File: config.mk
export PLATFORM = ihp-sg13g2
export DESIGN_NAME = cdc_handshake_tx
export DESIGN_NICKNAME = d
export VERILOG_FILES = /design/src/rtl/cdc_pkg.sv /design/src/rtl/cdc_bit_sync.sv /design/src/rtl/cdc_handshake_tx.sv
export SDC_FILE = /design/constraint.sdc
export NUM_CORES = 1
export LEC_CHECK = 0
export BUFFER_PORTS_ARGS = -buffer_cell sg13g2_buf_2
export CAP_MARGIN = 20
export CORE_MARGIN = 18
export CORE_UTILIZATION = 54
export DETAILED_ROUTE_END_ITERATION = 12
export PLACE_DENSITY = 0.8
export SLEW_MARGIN = 20
export SYNTH_ARGS = -nofsm -noshare
export SYNTH_HDL_FRONTEND = slang
export SYNTH_SLANG_ARGS = --single-unit
export TNS_END_PERCENT = 10
File: constraint.sdc
create_clock -name clk_src -period 1.4 [get_ports clk_src]
set_input_delay 0.28 -clock clk_src [delete_from_list [all_inputs] [get_ports clk_src]]
set_output_delay 0.28 -clock clk_src [all_outputs]
set_load 0.005 [all_outputs]
File: src/rtl/cdc_pkg.sv
// rtl/cdc_pkg.sv - shared types and sizing helpers for the toggle req/ack CDC handshake
package cdc_pkg;

  typedef enum logic [0:0] {
    IDLE     = 1'b0,
    WAIT_ACK = 1'b1
  } cdc_state_e;

  localparam int SYNC_STAGES_MIN = 2;

  // Width of a counter that must hold 0..timeout_cycles; never narrower than 1 bit.
  function automatic int cnt_width(input int timeout_cycles);
    if (timeout_cycles < 1) begin
      return 1;
    end
    return $clog2(timeout_cycles + 1);
  endfunction

endpackage

File: src/rtl/cdc_bit_sync.sv
// rtl/cdc_bit_sync.sv - single-bit multi-flop synchroniser with synchronous active-low reset
module cdc_bit_sync
  import cdc_pkg::*;
#(
  parameter int STAGES = 2
) (
  input  logic clk,
  input  logic rst_n,
  input  logic d,
  output logic q
);

  // Fewer than two flops gives no metastability settling time, so clamp up.
  localparam int N = (STAGES < SYNC_STAGES_MIN) ? SYNC_STAGES_MIN : STAGES;

  logic [N-1:0] chain;

  always_ff @(posedge clk) begin
    if (!rst_n) begin
      chain <= '0;
    end else begin
      chain <= {chain[N-2:0], d};
    end
  end

  assign q = chain[N-1];

endmodule

File: src/rtl/cdc_handshake_tx.sv
// rtl/cdc_handshake_tx.sv - source side of a toggle req/ack handshake carrying a WIDTH-bit word
module cdc_handshake_tx
  import cdc_pkg::*;
#(
  parameter int WIDTH          = 8,
  parameter int SYNC_STAGES    = 2,
  parameter int TIMEOUT_CYCLES = 1024
) (
  input  logic             clk_src,
  input  logic             rst_src_n,
  input  logic             in_valid,
  output logic             in_ready,
  input  logic [WIDTH-1:0] in_data,
  output logic             xfer_req,
  output logic [WIDTH-1:0] xfer_data,
  input  logic             ack_async,
  output logic             done,
  output logic             busy,
  output logic             err_timeout
);

  localparam int            CW       = cnt_width(TIMEOUT_CYCLES);
  localparam logic [CW-1:0] CNT_MAX  = '1;
  localparam logic [CW-1:0] CNT_LAST = CW'(TIMEOUT_CYCLES - 1);

  cdc_state_e    state;
  logic          ack_s;
  logic [CW-1:0] wait_cnt;

  cdc_bit_sync #(
    .STAGES(SYNC_STAGES)
  ) u_ack_sync (
    .clk  (clk_src),
    .rst_n(rst_src_n),
    .d    (ack_async),
    .q    (ack_s)
  );

  // A phase mismatch in IDLE (spurious ack or unreset destination) blocks new words.
  assign in_ready = (state == IDLE) && (ack_s == xfer_req);
  assign busy     = (state == WAIT_ACK);

  always_ff @(posedge clk_src) begin
    if (!rst_src_n) begin
      state       <= IDLE;
      xfer_req    <= 1'b0;
      xfer_data   <= '0;
      done        <= 1'b0;
      err_timeout <= 1'b0;
      wait_cnt    <= '0;
    end else begin
      done <= 1'b0;
      case (state)
        IDLE: begin
          if (in_valid && in_ready) begin
            xfer_data <= in_data;
            xfer_req  <= ~xfer_req;
            wait_cnt  <= '0;
            state     <= WAIT_ACK;
          end
        end
        WAIT_ACK: begin
          if (ack_s == xfer_req) begin
            state    <= IDLE;
            done     <= 1'b1;
            wait_cnt <= '0;
          end else begin
            if (wait_cnt != CNT_MAX) begin
              wait_cnt <= wait_cnt + 1'b1;
            end
            // Flag only; the word stays posted and a late ack still completes it.
            if ((TIMEOUT_CYCLES != 0) && (wait_cnt == CNT_LAST)) begin
              err_timeout <= 1'b1;
            end
          end
        end
        default: state <= IDLE;
      endcase
    end
  end

endmodule

# After elaboration in Yosys (flattened, before gate mapping)
# Cells that the tools add are included.
# classes
add_sub_neg,1
multipliers,0
n_div,0
n_lt_le_gt_ge,0
eq_ne,5
n_shift,0
n_mux,8
n_bitwise,3
n_reduce_logical,6
# ops
operator,n
2-to-1 mux 11 bit,3
case mux 11 bit (2 select lines),1
adder 11 x 1 -> 11 bit (second input constant),1
equality test 11 x 10 -> 1 bit (second input constant),1
!= test 11 bit (second input constant),1
AND reduction 2 bit,3
2-to-1 mux 1 bit,3
!= test 3 x 1 -> 1 bit (second input constant),1
NOT 1 bit,3
AND reduction 3 bit,1
logical AND 1 bit,2
!= test 2 x 1 -> 1 bit (second input constant),1
case mux 1 bit (2 select lines),1
equality test 1 bit,1
# word_totals
reg_bits,25
latch_bits,0
ram_bits,0
mem_bits_ro,0
word_cells,30
mem_count,0

# Depth between registers and ports, before layout
# Gate-level depths: netlist (run 1).
# logic_depth
ltp_word,5
mapped_depth,6
mapped_depth_nobuf,4

# By module
# From an unflattened synthesis (run 1), not the netlist that was laid out.
# hier_totals
cells_unflattened,129
area_unflattened_um2,2186.4
# modules_own_cells
mod,instances,cells_each,area_per_inst_um2
cdc_handshake_tx,1,124,2063.0
cdc_bit_sync,1,5,123.4

# Worst setup path before layout (run 1)
# OpenSTA, ideal clock, no wires.
# synth_timing
path_type,reg2reg
startpoint,register xfer_req
endpoint,register wait_cnt[8]
arrival_ns,0.902
required_ns,1.261
path_slack_ns,0.359
stages_incl_launch_ff,5
period_less_slack_ns,1.041
path_cell_list,dfrbpq_1 xnor2_1 a21oi_2 or4_1 a221oi_1
# synth_via
elab_chain_cells,5
word_cells_on_any_way,8
# synth_lines
element,line_no,text
start: declaration,cdc_handshake_tx.sv:14,"output logic xfer_req,"
start signal: assignment,cdc_handshake_tx.sv:57,xfer_req <= ~xfer_req;
equality test 1 bit (*),"cdc_handshake_tx.sv:40, cdc_handshake_tx.sv:63",
logical AND 1 bit,cdc_handshake_tx.sv:40,assign in_ready = (state == IDLE) && (ack_s == xfer_req);
logical AND 1 bit,cdc_handshake_tx.sv:55,if (in_valid && in_ready) begin
!= test 2 x 1 -> 1 bit (no line),-,
AND reduction 2 bit (no line),-,
end signal: assignment,cdc_handshake_tx.sv:69,wait_cnt <= wait_cnt + 1'b1;
end: declaration,cdc_handshake_tx.sv:28,logic [CW-1:0] wait_cnt;
# Mark *: on every way between the ends. The rest lies on a longest branch, timed or not.
# A chain may end at the register's enable or synchronous reset.

# Worst setup path after layout (run 1)
# layout_timing
startpoint,register wait_cnt[2]
endpoint,register wait_cnt[6]
# layout_via
elab_chain_cells,4
word_cells_on_any_way,7
# layout_lines
element,line_no,text
adder 11 x 1 -> 11 bit,cdc_handshake_tx.sv:69,
2-to-1 mux 11 bit,cdc_handshake_tx.sv:68,if (wait_cnt != CNT_MAX) begin
2-to-1 mux 11 bit,cdc_handshake_tx.sv:63,if (ack_s == xfer_req) begin
case mux 11 bit (2 select lines),cdc_handshake_tx.sv:53,case (state)
# Parallel ways exist; a longest one is shown, timed or not. The select of a mux whose other input is x is not followed.

==> results of run 1 <==
==> logic make-up (layout without fill, tap and decap cells) <==
| kind of cell | after synthesis | after routing |
|---|---|---|
| AOI/OAI and AO/OA | 33 | 33 |
| xor gates and xnor gates | 4 | 4 |
| buffers and inverters | 14 | 47 |
| DFF | 25 | 25 |
| other | 1 | 25 |
| and+or+nand+nor | 55 | 55 |
==> cell type report <==
class / count / area [µm²] / area share
clock buffers: 5 / 45.36 / 0.01691
inverters: 9 / 48.99 / 0.01827
flip-flops and latches: 25 / 1225 / 0.4567
tie cells: 25 / 181.4 / 0.06766
repair buffers: 30 / 263.1 / 0.09811
multi-input cells: 92 / 901.8 / 0.3363
clock inverters: 3 / 16.33 / 0.006089
==> worst max path at each step <==
stage / start / end / slack [ps] / depth (start not counted)
after CTS: xfer_req / xfer_data[2] / 120 / 5
after floorplan: xfer_req / wait_cnt[8] / 360 / 4
after global routing: xfer_req / wait_cnt[10] / -4 / 5
after detailed placement: xfer_req / xfer_data[2] / 140 / 5
after global placement: xfer_req / xfer_data[3] / 220 / 5
final: wait_cnt[2] / wait_cnt[6] / 130 / 4
==> registers in the layout, summed over array words and instances (netlist names) <==
name,cells
err_timeout,1
xfer_data,8
u_ack_sync.chain,2
busy,1
wait_cnt,11
done,1
xfer_req,1
==> critical path, cell delays in order (launching register included) <==
cell      delay (ps)
dfrbpq_1         260
nand4_1          240
nor4_2           250
a21oi_2          200
a221oi_1         180
==> layer usage <==
metal | vias to the layer above | track usage | share of wire
Metal5 | - | 0 | 0
Metal4 | 0 | 0.001991 | 0.028
Metal3 | 20 | 0.08855 | 0.41
Metal2 | 455 | 0.1573 | 0.56
Metal1 | 566 | - | -
==> power by group through the flow <==
stage / clock, mW / sequential [mW] / combinational [mW]
floorplan: 0 / 1.05 / 0.124
CTS: 0.238 / 1.03 / 0.187
finish: 0.230 / 1.03 / 0.186
global route: 0.264 / 1.03 / 0.209
global placement: 0 / 1.05 / 0.180
detailed placement: 0 / 1.05 / 0.186
==> placed cells by master (no fill, tap or decap), drive strengths merged <==
master,count
nand2b,11
nand2,16
dfrbpq,25
o21ai,8
nand3,5
a21o,1
and3,2
or4,1
nor4,3
nor2,6
tiehi,25
nand4,2
inv,12
a221oi,5
xnor2,3
a21oi,19
and4,2
and2,2
buf,35
xor2,1
nor3,5
==> impl_results.rst, run 1 <==
.. list-table::
   :header-rows: 1

   * - Metric
     - Value
   * - Main combinational cell family by area after synthesis
     - simple AND/OR/NAND/NOR gates
   * - Most area-hungry cell type in the Yosys netlist
     - dfrbpq_1
   * - Number of gates resized after cts
     - 0
   * - Most instantiated flip-flop cell in the synthesis netlist
     - dfrbpq_1
   * - Top cells by instance count after synthesis
     - dfrbpq_1 (25), a21oi_1 (17), nand2_1 (16)
   * - Via count of the first global-routing pass
     - roughly 1100
   * - CTS buffer count
     - 5
   * - Buffers from clock root to sink, at most
     - 2
   * - Routed wire per std cell
     - roughly 21 µm
   * - Final Max Slew Viols
     - 0
   * - IR Drop Worst-Case VDD
     - 4.025 mV
   * - Number of design-rule violations left by the first detailed-router iteration
     - around 70
   * - Clock latency on the worst-skew pair
     - 210 ps
   * - Area overhead of the layout relative to synthesis
     - 19.77%
   * - Number of nets in the final layout
     - 200
   * - Final-report setup violation count
     - 0
   * - Worst hold stages
     - 2
   * - Total count of hold-check failures in the final report
     - 0
   * - Power Total
     - roughly 1.4 mW
   * - Congestion Overflow GR
     - 0
   * - Reg2Reg Depth
     - 4
   * - Synth unique cells
     - 25
   * - Length of routed wiring on Metal2
     - 2239 µm
   * - Fraction of final layout cells with drive strength greater than 1
     - 0.1746
   * - Root Buffer
     - buf_2
   * - Post-placement cell area
     - roughly 2600 µm²
   * - Largest net degree at the start of global routing
     - 9
   * - Share of the cycle needed by the critical path after routing
     - 0.9101
   * - Synthesized area divided by synthesized cell count
     - 16.96 µm²
   * - TritonCTS clock tree
     - done
   * - Terminus of the critical flop-to-flop path
     - wait_cnt[6]
   * - Post-CTS setup buffer count
     - 0
   * - Clock transition time at the flip-flop clock pins of the worst setup and hold paths
     - approximately 80 ps
   * - Arrival time of the worst setup path
     - ~1300 ps
   * - Sink of the worst hold path
     - u_ack_sync.chain[0]
   * - Total routing usage reported by global routing
     - 0.05974
   * - Tap Cells
     - 0
   * - Reg-to-reg critical path startpoint
     - wait_cnt[2]
   * - Min Clock Period, post-route
     - about 1300 ps
   * - Remaining max-slew budget at the tightest pin
     - 0.8833
   * - Global-route wire length before repair
     - about 6400 µm
   * - Final worst hold slack
     - about 210 ps
   * - Class of the most critical setup path
     - reg2reg
   * - Post-route cell area
     - 2682 µm²
   * - Synthesis-stage register bit count
     - 25
   * - Maximum operating frequency
     - slightly below 800 MHz
   * - Top-count cell post-synth
     - dfrbpq_1
   * - Cts-stage hold buffer count
     - 0
   * - Die Footprint
     - between 10000 and 15000 µm²
   * - P per Cell Area
     - approximately 540 nW/µm²
   * - Die W
     - 100.4 µm
   * - Clock skew
     - ~8.2 ps
   * - Least-Margin Pin Slew
     - between 200 and 300 ps
   * - Number of max-fanout violations in the final report
     - 0
   * - Antenna violations before repair
     - 0
   * - DP Wirelength
     - approximately 3100 µm
   * - Pleak
     - between 70 and 80 nW
   * - Nature of the critical path endpoint
     - flip-flop
   * - Net switching power
     - roughly 0.28 mW
   * - Synth Instances
     - 132
   * - Metal4 wire length
     - between 100 and 150 µm
   * - Via total after detailed routing
     - 1041
   * - Worst slack after detailed placement
     - approximately 140 ps
   * - Compound-cell area share of the yosys netlist
     - 0.1524
   * - Part of the power in the clock network
     - 0.159
   * - Yosys warns
     - 1
   * - Clock Sink Count
     - 25
   * - Diode insertion count for antenna repair
     - 0
   * - Share of the synthesized area in the top cell type
     - 0.5470
   * - Number of fill cells
     - 207
   * - Number of placed instances with taps included
     - ~180
   * - Critical path launch point type
     - flip-flop
   * - Wire length on Metal3
     - about 1600 µm
   * - Remaining DRCs
     - 0
   * - Starting density of the core
     - 0.5799
   * - Area share of and/or/nand/nor cells after synthesis
     - 0.2245
   * - Critical path required time
     - ~1500 ps
   * - Synth top area cells
     - dfrbpq_1 (55%), a21oi_1 (6.9%), nand2_1 (5.2%)
   * - Internal power
     - roughly 1.2 mW
   * - Summed negative setup slack over all endpoints
     - 0 ps
   * - CTS H-Tree Depth
     - 2
   * - Last weighted congestion value of the routability-driven placer
     - about 0.48
   * - Max FO, Critical Path
     - 8
   * - Run status
     - finished, final reports clean
   * - RSZ-0062 raised after global routing
     - yes
   * - Worst Setup Slack, final
     - 125.9 ps
   * - Kind of path behind the tightest hold check
     - in2reg
   * - Mapped Area
     - ~2200 µm²
   * - First-pass detailed-route iteration total
     - 4
   * - Final WL
     - roughly 4000 µm
   * - Portion of total power attributed to sequential cells
     - 0.712
   * - Number of max-cap violations
     - 0
   * - # IOs
     - 25
   * - Placement Rows
     - 16
   * - Die height
     - 100.4 µm
   * - R2R Setup Slk
     - 130 ps
   * - Logic gate share of total power
     - 0.129
   * - Vias per std cell
     - 5.508
   * - Antenna Nets Post-Route
     - 0
   * - Xor-xnor portion of the synthesized cell area
     - 0.02593
   * - Fraction of the yosys area taken by sequential cells
     - 0.5470
   * - Non-Filler Instances
     - ~190
   * - Core Region
     - ~3900 µm²
   * - Final core utilization
     - 0.6945
   * - Beginning of the worst hold path
     - ack_async
   * - Multiplexer share of the synthesized area
     - 0
   * - Fraction of power spent switching nets
     - 0.1913
   * - Number of port buffers
     - 24
Note: power is estimated with default switching activity, not from simulation.
==> run 2, diff against run 1 <==
Settings changed: CORE_UTILIZATION 54 to 35, PLACE_DENSITY 0.8 to unset, SYNTH_HIERARCHICAL set to 1.
==> impl_results.rst, run 2 <==
.. list-table::
   :header-rows: 1

   * - Metric
     - Value
   * - Run status
     - finished, final reports clean (unchanged)
   * - Multiplexer share of the synthesized area
     - 0 (unchanged)
   * - Die Footprint
     - 13230 µm² (was 10080 µm²)
   * - GRT Metal2 Usage
     - 0.1173 (was 0.1573)
   * - Area taken by flip-flops and latches
     - 1225 µm² (unchanged)
   * - Clock transition time at the flip-flop clock pins of the worst setup and hold paths
     - 50 ps (was 80 ps)
   * - TritonCTS clock tree
     - done (unchanged)
   * - Beginning of the worst hold path
     - ack_async (unchanged)
   * - Fraction of the yosys area taken by sequential cells
     - 0.5602 (was 0.5470)
   * - Buffers from clock root to sink, at most
     - 2 (unchanged)
   * - Post-CTS setup buffer count
     - 0 (unchanged)
   * - Mapped Area
     - 2186 µm² (was 2239 µm²)
   * - Metal4 wire length
     - 33 µm (was 112 µm)
   * - DP Wirelength
     - 2927 µm (was 3115 µm)
   * - Arrival time of the worst setup path
     - 980 ps (was 1340 ps)
   * - Clock skew
     - 3.260 ps (was 8.202 ps)
   * - Core Region
     - 5951 µm² (was 3861 µm²)
   * - Area share of and/or/nand/nor cells after synthesis
     - 0.2058 (was 0.2245)
   * - Part of the power in the clock network
     - 0.192 (was 0.159)
   * - Final-report setup violation count
     - 0 (unchanged)
   * - Main combinational cell family by area after synthesis
     - simple AND/OR/NAND/NOR gates (unchanged)
   * - Worst Setup Slack, final
     - 137.6 ps (was 125.9 ps)
   * - Synth unique cells
     - 25 (unchanged)
   * - Tap Cells
     - 0 (unchanged)
   * - Placement Rows
     - 20 (was 16)
   * - RSZ-0062 raised after global routing
     - no (was yes)
   * - Synthesized area divided by synthesized cell count
     - 16.95 µm² (was 16.96 µm²)
   * - Number of max-fanout violations in the final report
     - 0 (unchanged)
   * - Global-route Metal4 utilization
     - 0 (was 0.001991)
   * - IR Drop Worst-Case VDD
     - 2.705 mV (was 4.025 mV)
   * - Critical path launch point type
     - flip-flop (unchanged)
   * - Top-count cell post-synth
     - dfrbpq_1 (unchanged)
   * - Worst slack after detailed placement
     - 187.5 ps (was 137.7 ps)
   * - Number of gates resized after cts
     - 0 (unchanged)
   * - Congestion Overflow GR
     - 0 (unchanged)
   * - Timing startpoint of the critical path
     - xfer_req (was wait_cnt[2])
   * - Summed negative setup slack over all endpoints
     - 0 ps (unchanged)
   * - Nature of the critical path endpoint
     - primary output (was flip-flop)
   * - Starting density of the core
     - 0.3674 (was 0.5799)
   * - Synth top area cells
     - dfrbpq_1 (56%), a21oi_1 (10%), nand2_1 (4.0%) (was dfrbpq_1 (55%), a21oi_1 (6.9%), nand2_1 (5.2%))
   * - Number of placed instances with taps included
     - 179 (was 181)
   * - Registers with the most flip-flops
     - wait_cnt: 11 flops, xfer_data: 8 flops, u_ack_sync/chain: 2 flops (was wait_cnt: 11 flops, xfer_data: 8 flops, u_ack_sync.chain: 2 flops)
   * - Number of fill cells
     - 383 (was 207)
   * - Remaining DRCs
     - 0 (unchanged)
   * - Most area-hungry cell type in the Yosys netlist
     - dfrbpq_1 (unchanged)
   * - P per Cell Area
     - 563.0 nW/µm² (was 538.2 nW/µm²)
   * - First-pass detailed-route iteration total
     - 4 (unchanged)
   * - Compound-cell area share of the yosys netlist
     - 0.1651 (was 0.1524)
   * - Number of nets in the final layout
     - 198 (was 200)
   * - Root Buffer
     - buf_4 (was buf_2)
   * - Antenna violations before repair
     - 0 (unchanged)
   * - Number of design-rule violations left by the first detailed-router iteration
     - 33 (was 69)
   * - Area overhead of the layout relative to synthesis
     - 22.74% (was 19.77%)
   * - Global-route wire length before repair
     - 6026 µm (was 6400 µm)
   * - Class of the most critical setup path
     - reg2out (was reg2reg)
   * - Metal3 track demand over resource in global routing
     - 0.06159 (was 0.08855)
   * - Multi-input gate area
     - 854.6 µm² (was 901.8 µm²)
   * - Die height
     - 115.0 µm (was 100.4 µm)
   * - Xor-xnor portion of the synthesized cell area
     - 0.01992 (was 0.02593)
   * - Share of the synthesized area in the top cell type
     - 0.5602 (was 0.5470)
   * - Power Total
     - 1.511 mW (was 1.443 mW)
   * - Last weighted congestion value of the routability-driven placer
     - 0.4654 (was 0.4800)
   * - Via total after detailed routing
     - 1013 (was 1041)
   * - Diode insertion count for antenna repair
     - 0 (unchanged)
   * - Kind of path behind the tightest hold check
     - in2reg (unchanged)
   * - Final WL
     - 3759 µm (was 3976 µm)
   * - Antenna Nets Post-Route
     - 0 (unchanged)
   * - Fraction of final layout cells with drive strength greater than 1
     - 0.1872 (was 0.1746)
   * - Pleak
     - 208.6 nW (was 79.60 nW)
   * - Cts-stage hold buffer count
     - 0 (unchanged)
   * - Number of max-cap violations
     - 0 (unchanged)
   * - Remaining max-slew budget at the tightest pin
     - 0.8763 (was 0.8833)
   * - Length of routed wiring on Metal2
     - 2109 µm (was 2239 µm)
   * - Total routing usage reported by global routing
     - 0.04303 (was 0.05974)
   * - # IOs
     - 25 (unchanged)
   * - Share of the cycle needed by the critical path after routing
     - 0.9017 (was 0.9101)
   * - Net switching power
     - 0.2718 mW (was 0.2761 mW)
   * - Via count of the first global-routing pass
     - 1040 (was 1083)
   * - Synthesis-stage register bit count
     - 25 (unchanged)
   * - Maximum operating frequency
     - 792.1 MHz (was 784.9 MHz)
   * - Top cells by instance count after synthesis
     - dfrbpq_1 (25), a21oi_1 (24), nand2_1 (12) (was dfrbpq_1 (25), a21oi_1 (17), nand2_1 (16))
   * - CTS H-Tree Depth
     - 2 (unchanged)
   * - Wire length on Metal3
     - 1616 µm (was 1623 µm)
   * - Reg-to-reg critical path startpoint
     - xfer_req (was wait_cnt[2])
   * - Yosys warns
     - 4 (was 1)
   * - Most used routing layer in global routing
     - Metal2 (unchanged)
   * - Largest net degree at the start of global routing
     - 9 (unchanged)
   * - Portion of total power attributed to sequential cells
     - 0.682 (was 0.712)
   * - Most instantiated flip-flop cell in the synthesis netlist
     - dfrbpq_1 (unchanged)
   * - Final worst hold slack
     - 233.1 ps (was 209.2 ps)
   * - Min Clock Period, post-route
     - 1262 ps (was 1274 ps)
   * - Number of flip-flops in the largest register
     - 11 (unchanged)
   * - CTS buffer count
     - 5 (unchanged)
   * - Synth Instances
     - 129 (was 132)
   * - Clock latency on the worst-skew pair
     - 190 ps (was 210 ps)
   * - Routed wire per std cell
     - 20.10 µm (was 21.04 µm)
   * - Number of port buffers
     - 24 (unchanged)
   * - Fraction of power spent switching nets
     - 0.1799 (was 0.1913)
   * - Critical path required time
     - 1120 ps (was 1460 ps)
   * - Clock Sink Count
     - 25 (unchanged)
   * - Internal power
     - 1.239 mW (was 1.167 mW)
   * - Least-Margin Pin Slew
     - 310.1 ps (was 292.7 ps)
   * - Non-Filler Instances
     - 187 (was 189)
   * - Max FO, Critical Path
     - 8 (unchanged)
   * - Die W
     - 115.0 µm (was 100.4 µm)
   * - Final Max Slew Viols
     - 0 (unchanged)
   * - Total count of hold-check failures in the final report
     - 0 (unchanged)
   * - Reg with most FFs
     - wait_cnt (unchanged)
   * - Most frequent cells in the layout
     - dfrbpq_1 (25), tiehi (25), buf_2 (25) (was buf_2 (30), dfrbpq_1 (25), tiehi (25))
   * - Vias per std cell
     - 5.417 (was 5.508)
   * - Logic gate share of total power
     - 0.125 (was 0.129)
run 2: final timing paths:
kind,depth (start not counted),endpoint,slack (ps)
setup / recovery,4,in_ready,140
hold / removal,2,u_ack_sync/chain[0],230
setup reg to reg,5,wait_cnt[8],160
hold reg to reg,1,u_ack_sync/chain[1],270
run 2: kinds of logic (layout without fill, tap and decap cells):
logic type	Yosys count	after routing
compound gates	37	37
flops	25	25
xor+xnor	3	3
other cells	2	25
simple gates	47	47
buf+inv	15	50
run 2: layer usage:
| metal | share of wire | vias up |
|---|---|---|
| Metal1 | - | 560 |
| Metal2 | 0.56 | 443 |
| Metal3 | 0.43 | 10 |
| Metal4 | 0.0088 | 0 |
| Metal5 | 0 | - |
run 2: layout make-up:
class                   instances  area share
multi-input cells              87      0.3185
tie cells                      25     0.06761
inverters                       9     0.01826
clock inverters                 3    0.006085
flip-flops and latches         25      0.4564
clock buffers                   5     0.02705
repair buffers                 33      0.1062
run 2: power by group through the flow:
stage / logic, mW / registers (mW) / clock network (mW)
finish: 0.189 / 1.03 / 0.291
CTS: 0.191 / 1.03 / 0.302
detailed placement: 0.190 / 1.04 / 0
floorplan: 0.115 / 1.04 / 0
global route: 0.215 / 1.03 / 0.335
global placement: 0.187 / 1.04 / 0
run 2: critical path, stage by stage, from the launching register on:
cell	delay (ps)
dfrbpq_1	220
xnor2_1	180
buf_1	190
and2_1	120
buf_2	70
run 2: stage by stage:
step	area [µm²]	utilization
final	2684	0.4509
after global routing	2684	0.4509
after global placement	2595	0.4360
after floorplan	2353	-
after detailed placement	2595	0.4360
after CTS	2684	0.4509
==> run 3, diff against run 2 <==
Settings changed: GPL_TIMING_DRIVEN set to 0, REMOVE_ABC_BUFFERS set to 1, SYNTH_HIERARCHICAL 1 to unset.
==> impl_results.rst, run 3 (same netlist as run 1, synthesis figures left out) <==
.. list-table::
   :header-rows: 1

   * - Metric
     - Value
   * - CTS buffer count
     - 5 (unchanged)
   * - Final worst hold slack
     - 239.1 ps (was 233.1 ps)
   * - Final Max Slew Viols
     - 0 (unchanged)
   * - Critical path required time
     - 1470 ps (was 1120 ps)
   * - DP Wirelength
     - 3077 µm (was 2927 µm)
   * - Number of max-cap violations
     - 0 (unchanged)
   * - Sink of the worst hold path
     - u_ack_sync.chain[0] (was u_ack_sync/chain[0])
   * - Beginning of the worst hold path
     - ack_async (unchanged)
   * - Arrival time of the worst setup path
     - 1330 ps (was 980 ps)
   * - Clock latency on the worst-skew pair
     - 190 ps (about the same)
   * - IR Drop Worst-Case VDD
     - 2.633 mV (was 2.705 mV)
   * - Number of port buffers
     - 24 (unchanged)
   * - Via total after detailed routing
     - 1043 (was 1013)
   * - Congestion Overflow GR
     - 0 (unchanged)
   * - Summed negative setup slack over all endpoints
     - 0 ps (unchanged)
   * - TritonCTS clock tree
     - done (unchanged)
   * - Share of the cycle needed by the critical path after routing
     - 0.8987 (was 0.9017)
   * - Min Clock Period, post-route
     - 1258 ps (was 1262 ps)
   * - Worst hold stages
     - 2 (unchanged)
   * - Remaining DRCs
     - 0 (unchanged)
   * - Number of max-fanout violations in the final report
     - 0 (unchanged)
   * - Via count of the first global-routing pass
     - 1035 (was 1040)
   * - Clock skew
     - 1.870 ps (was 3.260 ps)
   * - Total routing usage reported by global routing
     - 0.04082 (was 0.04303)
   * - Tap Cells
     - 0 (unchanged)
   * - Registers with the most flip-flops
     - wait_cnt: 11 flops, xfer_data: 8 flops, u_ack_sync.chain: 2 flops (was wait_cnt: 11 flops, xfer_data: 8 flops, u_ack_sync/chain: 2 flops)
   * - Core Region
     - 6024 µm² (was 5951 µm²)
   * - Number of nets in the final layout
     - 203 (was 198)
   * - Cts-stage hold buffer count
     - 0 (unchanged)
   * - Nature of the critical path endpoint
     - flip-flop (was primary output)
   * - Routed wire per std cell
     - 20.09 µm (was 20.10 µm)
   * - Die Footprint
     - 13450 µm² (was 13230 µm²)
   * - Max FO, Critical Path
     - 8 (unchanged)
   * - Starting density of the core
     - 0.3717 (was 0.3674)
   * - Reg with most FFs
     - wait_cnt (unchanged)
   * - Reg-to-reg critical path startpoint
     - xfer_req (unchanged)
   * - Most frequent cells in the layout
     - dfrbpq_1 (25), tiehi (25), buf_2 (24) (was dfrbpq_1 (25), tiehi (25), buf_2 (25))
   * - Buffers from clock root to sink, at most
     - 2 (unchanged)
   * - Area overhead of the layout relative to synthesis
     - 21.88% (was 22.74%)
   * - Post-CTS setup buffer count
     - 0 (unchanged)
   * - Run status
     - finished, final reports clean (unchanged)
   * - Kind of path behind the tightest hold check
     - in2reg (unchanged)
   * - Remaining max-slew budget at the tightest pin
     - 0.8775 (was 0.8763)
   * - First-pass detailed-route iteration total
     - 4 (unchanged)
   * - Least-Margin Pin Slew
     - 307.2 ps (was 310.1 ps)
   * - R2R Setup Slk
     - 140 ps (was 160 ps)
   * - Terminus of the critical flop-to-flop path
     - xfer_data[5] (was wait_cnt[8])
   * - Vias per std cell
     - 5.432 (was 5.417)
   * - Clock transition time at the flip-flop clock pins of the worst setup and hold paths
     - 50 ps (about the same)
   * - Largest net degree at the start of global routing
     - 9 (unchanged)
   * - Last weighted congestion value of the routability-driven placer
     - 0.4829 (was 0.4654)
   * - Number of gates resized after cts
     - 0 (unchanged)
   * - Number of flip-flops in the largest register
     - 11 (unchanged)
   * - Clock Sink Count
     - 25 (unchanged)
   * - Global-route wire length before repair
     - 6177 µm (was 6026 µm)
   * - Total count of hold-check failures in the final report
     - 0 (unchanged)
   * - Root Buffer
     - buf_4 (unchanged)
   * - Class of the most critical setup path
     - reg2reg (was reg2out)
   * - RSZ-0062 raised after global routing
     - no (unchanged)
   * - Antenna violations before repair
     - 0 (unchanged)
   * - Maximum operating frequency
     - 794.8 MHz (was 792.1 MHz)
   * - Die height
     - 116.0 µm (was 115.0 µm)
   * - Die W
     - 116.0 µm (was 115.0 µm)
   * - Pleak
     - 210.0 nW (was 208.6 nW)
   * - Antenna Nets Post-Route
     - 0 (unchanged)
   * - Diode insertion count for antenna repair
     - 0 (unchanged)
   * - Fraction of final layout cells with drive strength greater than 1
     - 0.1667 (was 0.1872)
   * - Placement Rows
     - 20 (unchanged)
   * - Number of design-rule violations left by the first detailed-router iteration
     - 87 (was 33)
   * - # IOs
     - 25 (unchanged)
   * - Power Total
     - 1.514 mW (was 1.511 mW)
   * - CTS H-Tree Depth
     - 2 (unchanged)
   * - Final core utilization
     - 0.4530 (was 0.4509)
   * - Critical path launch point type
     - flip-flop (unchanged)
   * - P per Cell Area
     - 554.7 nW/µm² (was 563.0 nW/µm²)
   * - Final-report setup violation count
     - 0 (unchanged)
   * - Reg2Reg Depth
     - 6 (was 5)
   * - Final WL
     - 3858 µm (was 3759 µm)
run 3: changes by cell type in the layout (fill, tap and decap cells not counted), sizes merged:
cell	before	now
xor2	0	1
a221oi	3	5
and4	0	2
or2	1	0
nor3	6	5
nand3	4	5
nor2	2	6
nand2b	8	11
or3	2	0
a21oi	25	19
and2	3	2
nand3b	1	0
nand2	12	16
run 3: worst max-delay path by stage:
stage                   endpoint  slack [ps]  depth (start not counted)         from
floorplan            wait_cnt[6]         290                          4     xfer_req
finish              xfer_data[5]         140                          6     xfer_req
global route         wait_cnt[8]          40                          4  wait_cnt[0]
CTS                 xfer_data[5]         140                          6     xfer_req
detailed placement   wait_cnt[7]          60                          8    rst_src_n
global placement     wait_cnt[6]          70                          4     xfer_req
run 3: per-stage QoR:
step | area (µm²) | setup WS [ps] | cells
final | 2729 | 141.8 | 192
after CTS | 2729 | 136.0 | 192
after global placement | 2575 | 72.06 | 175
after detailed placement | 2640 | 62.43 | 184
after global routing | 2729 | 38.43 | 192
after floorplan | 2357 | 291.8 | 151
run 3: where the power goes:
group	internal (mW)	total, mW	switching, mW
registers	1.02	1.03	0.0189
logic	0.0834	0.188	0.104
clock network	0.138	0.292	0.153
run 3: metal layers:
metal | routed length (µm) | part of all wire | up-vias | GRT usage
Metal5 | 0 | 0 | - | 0
Metal4 | 144 | 0.037 | 0 | 0
Metal3 | 1537 | 0.40 | 31 | 0.05924
Metal2 | 2176 | 0.56 | 439 | 0.1108
Metal1 | - | - | 573 | -
run 3: cell type report:
| cell class | count | area, µm² |
|---|---|---|
| Tie cell | 25 | 181.4 |
| Multi-Input combinational cell | 92 | 901.8 |
| Inverter | 9 | 48.99 |
| Timing Repair Buffer | 33 | 283.0 |
| Sequential cell | 25 | 1225 |
| Clock buffer | 5 | 72.58 |
| Fill cell | 380 | 3295 |
| Clock inverter | 3 | 16.33 |
run 3: critical path, stage by stage (launching register included):
cell,delay (ps)
dfrbpq_1,230
xnor2_1,290
and3_1,190
buf_1,100
buf_1,160
nand2b_1,110
a21oi_1,60
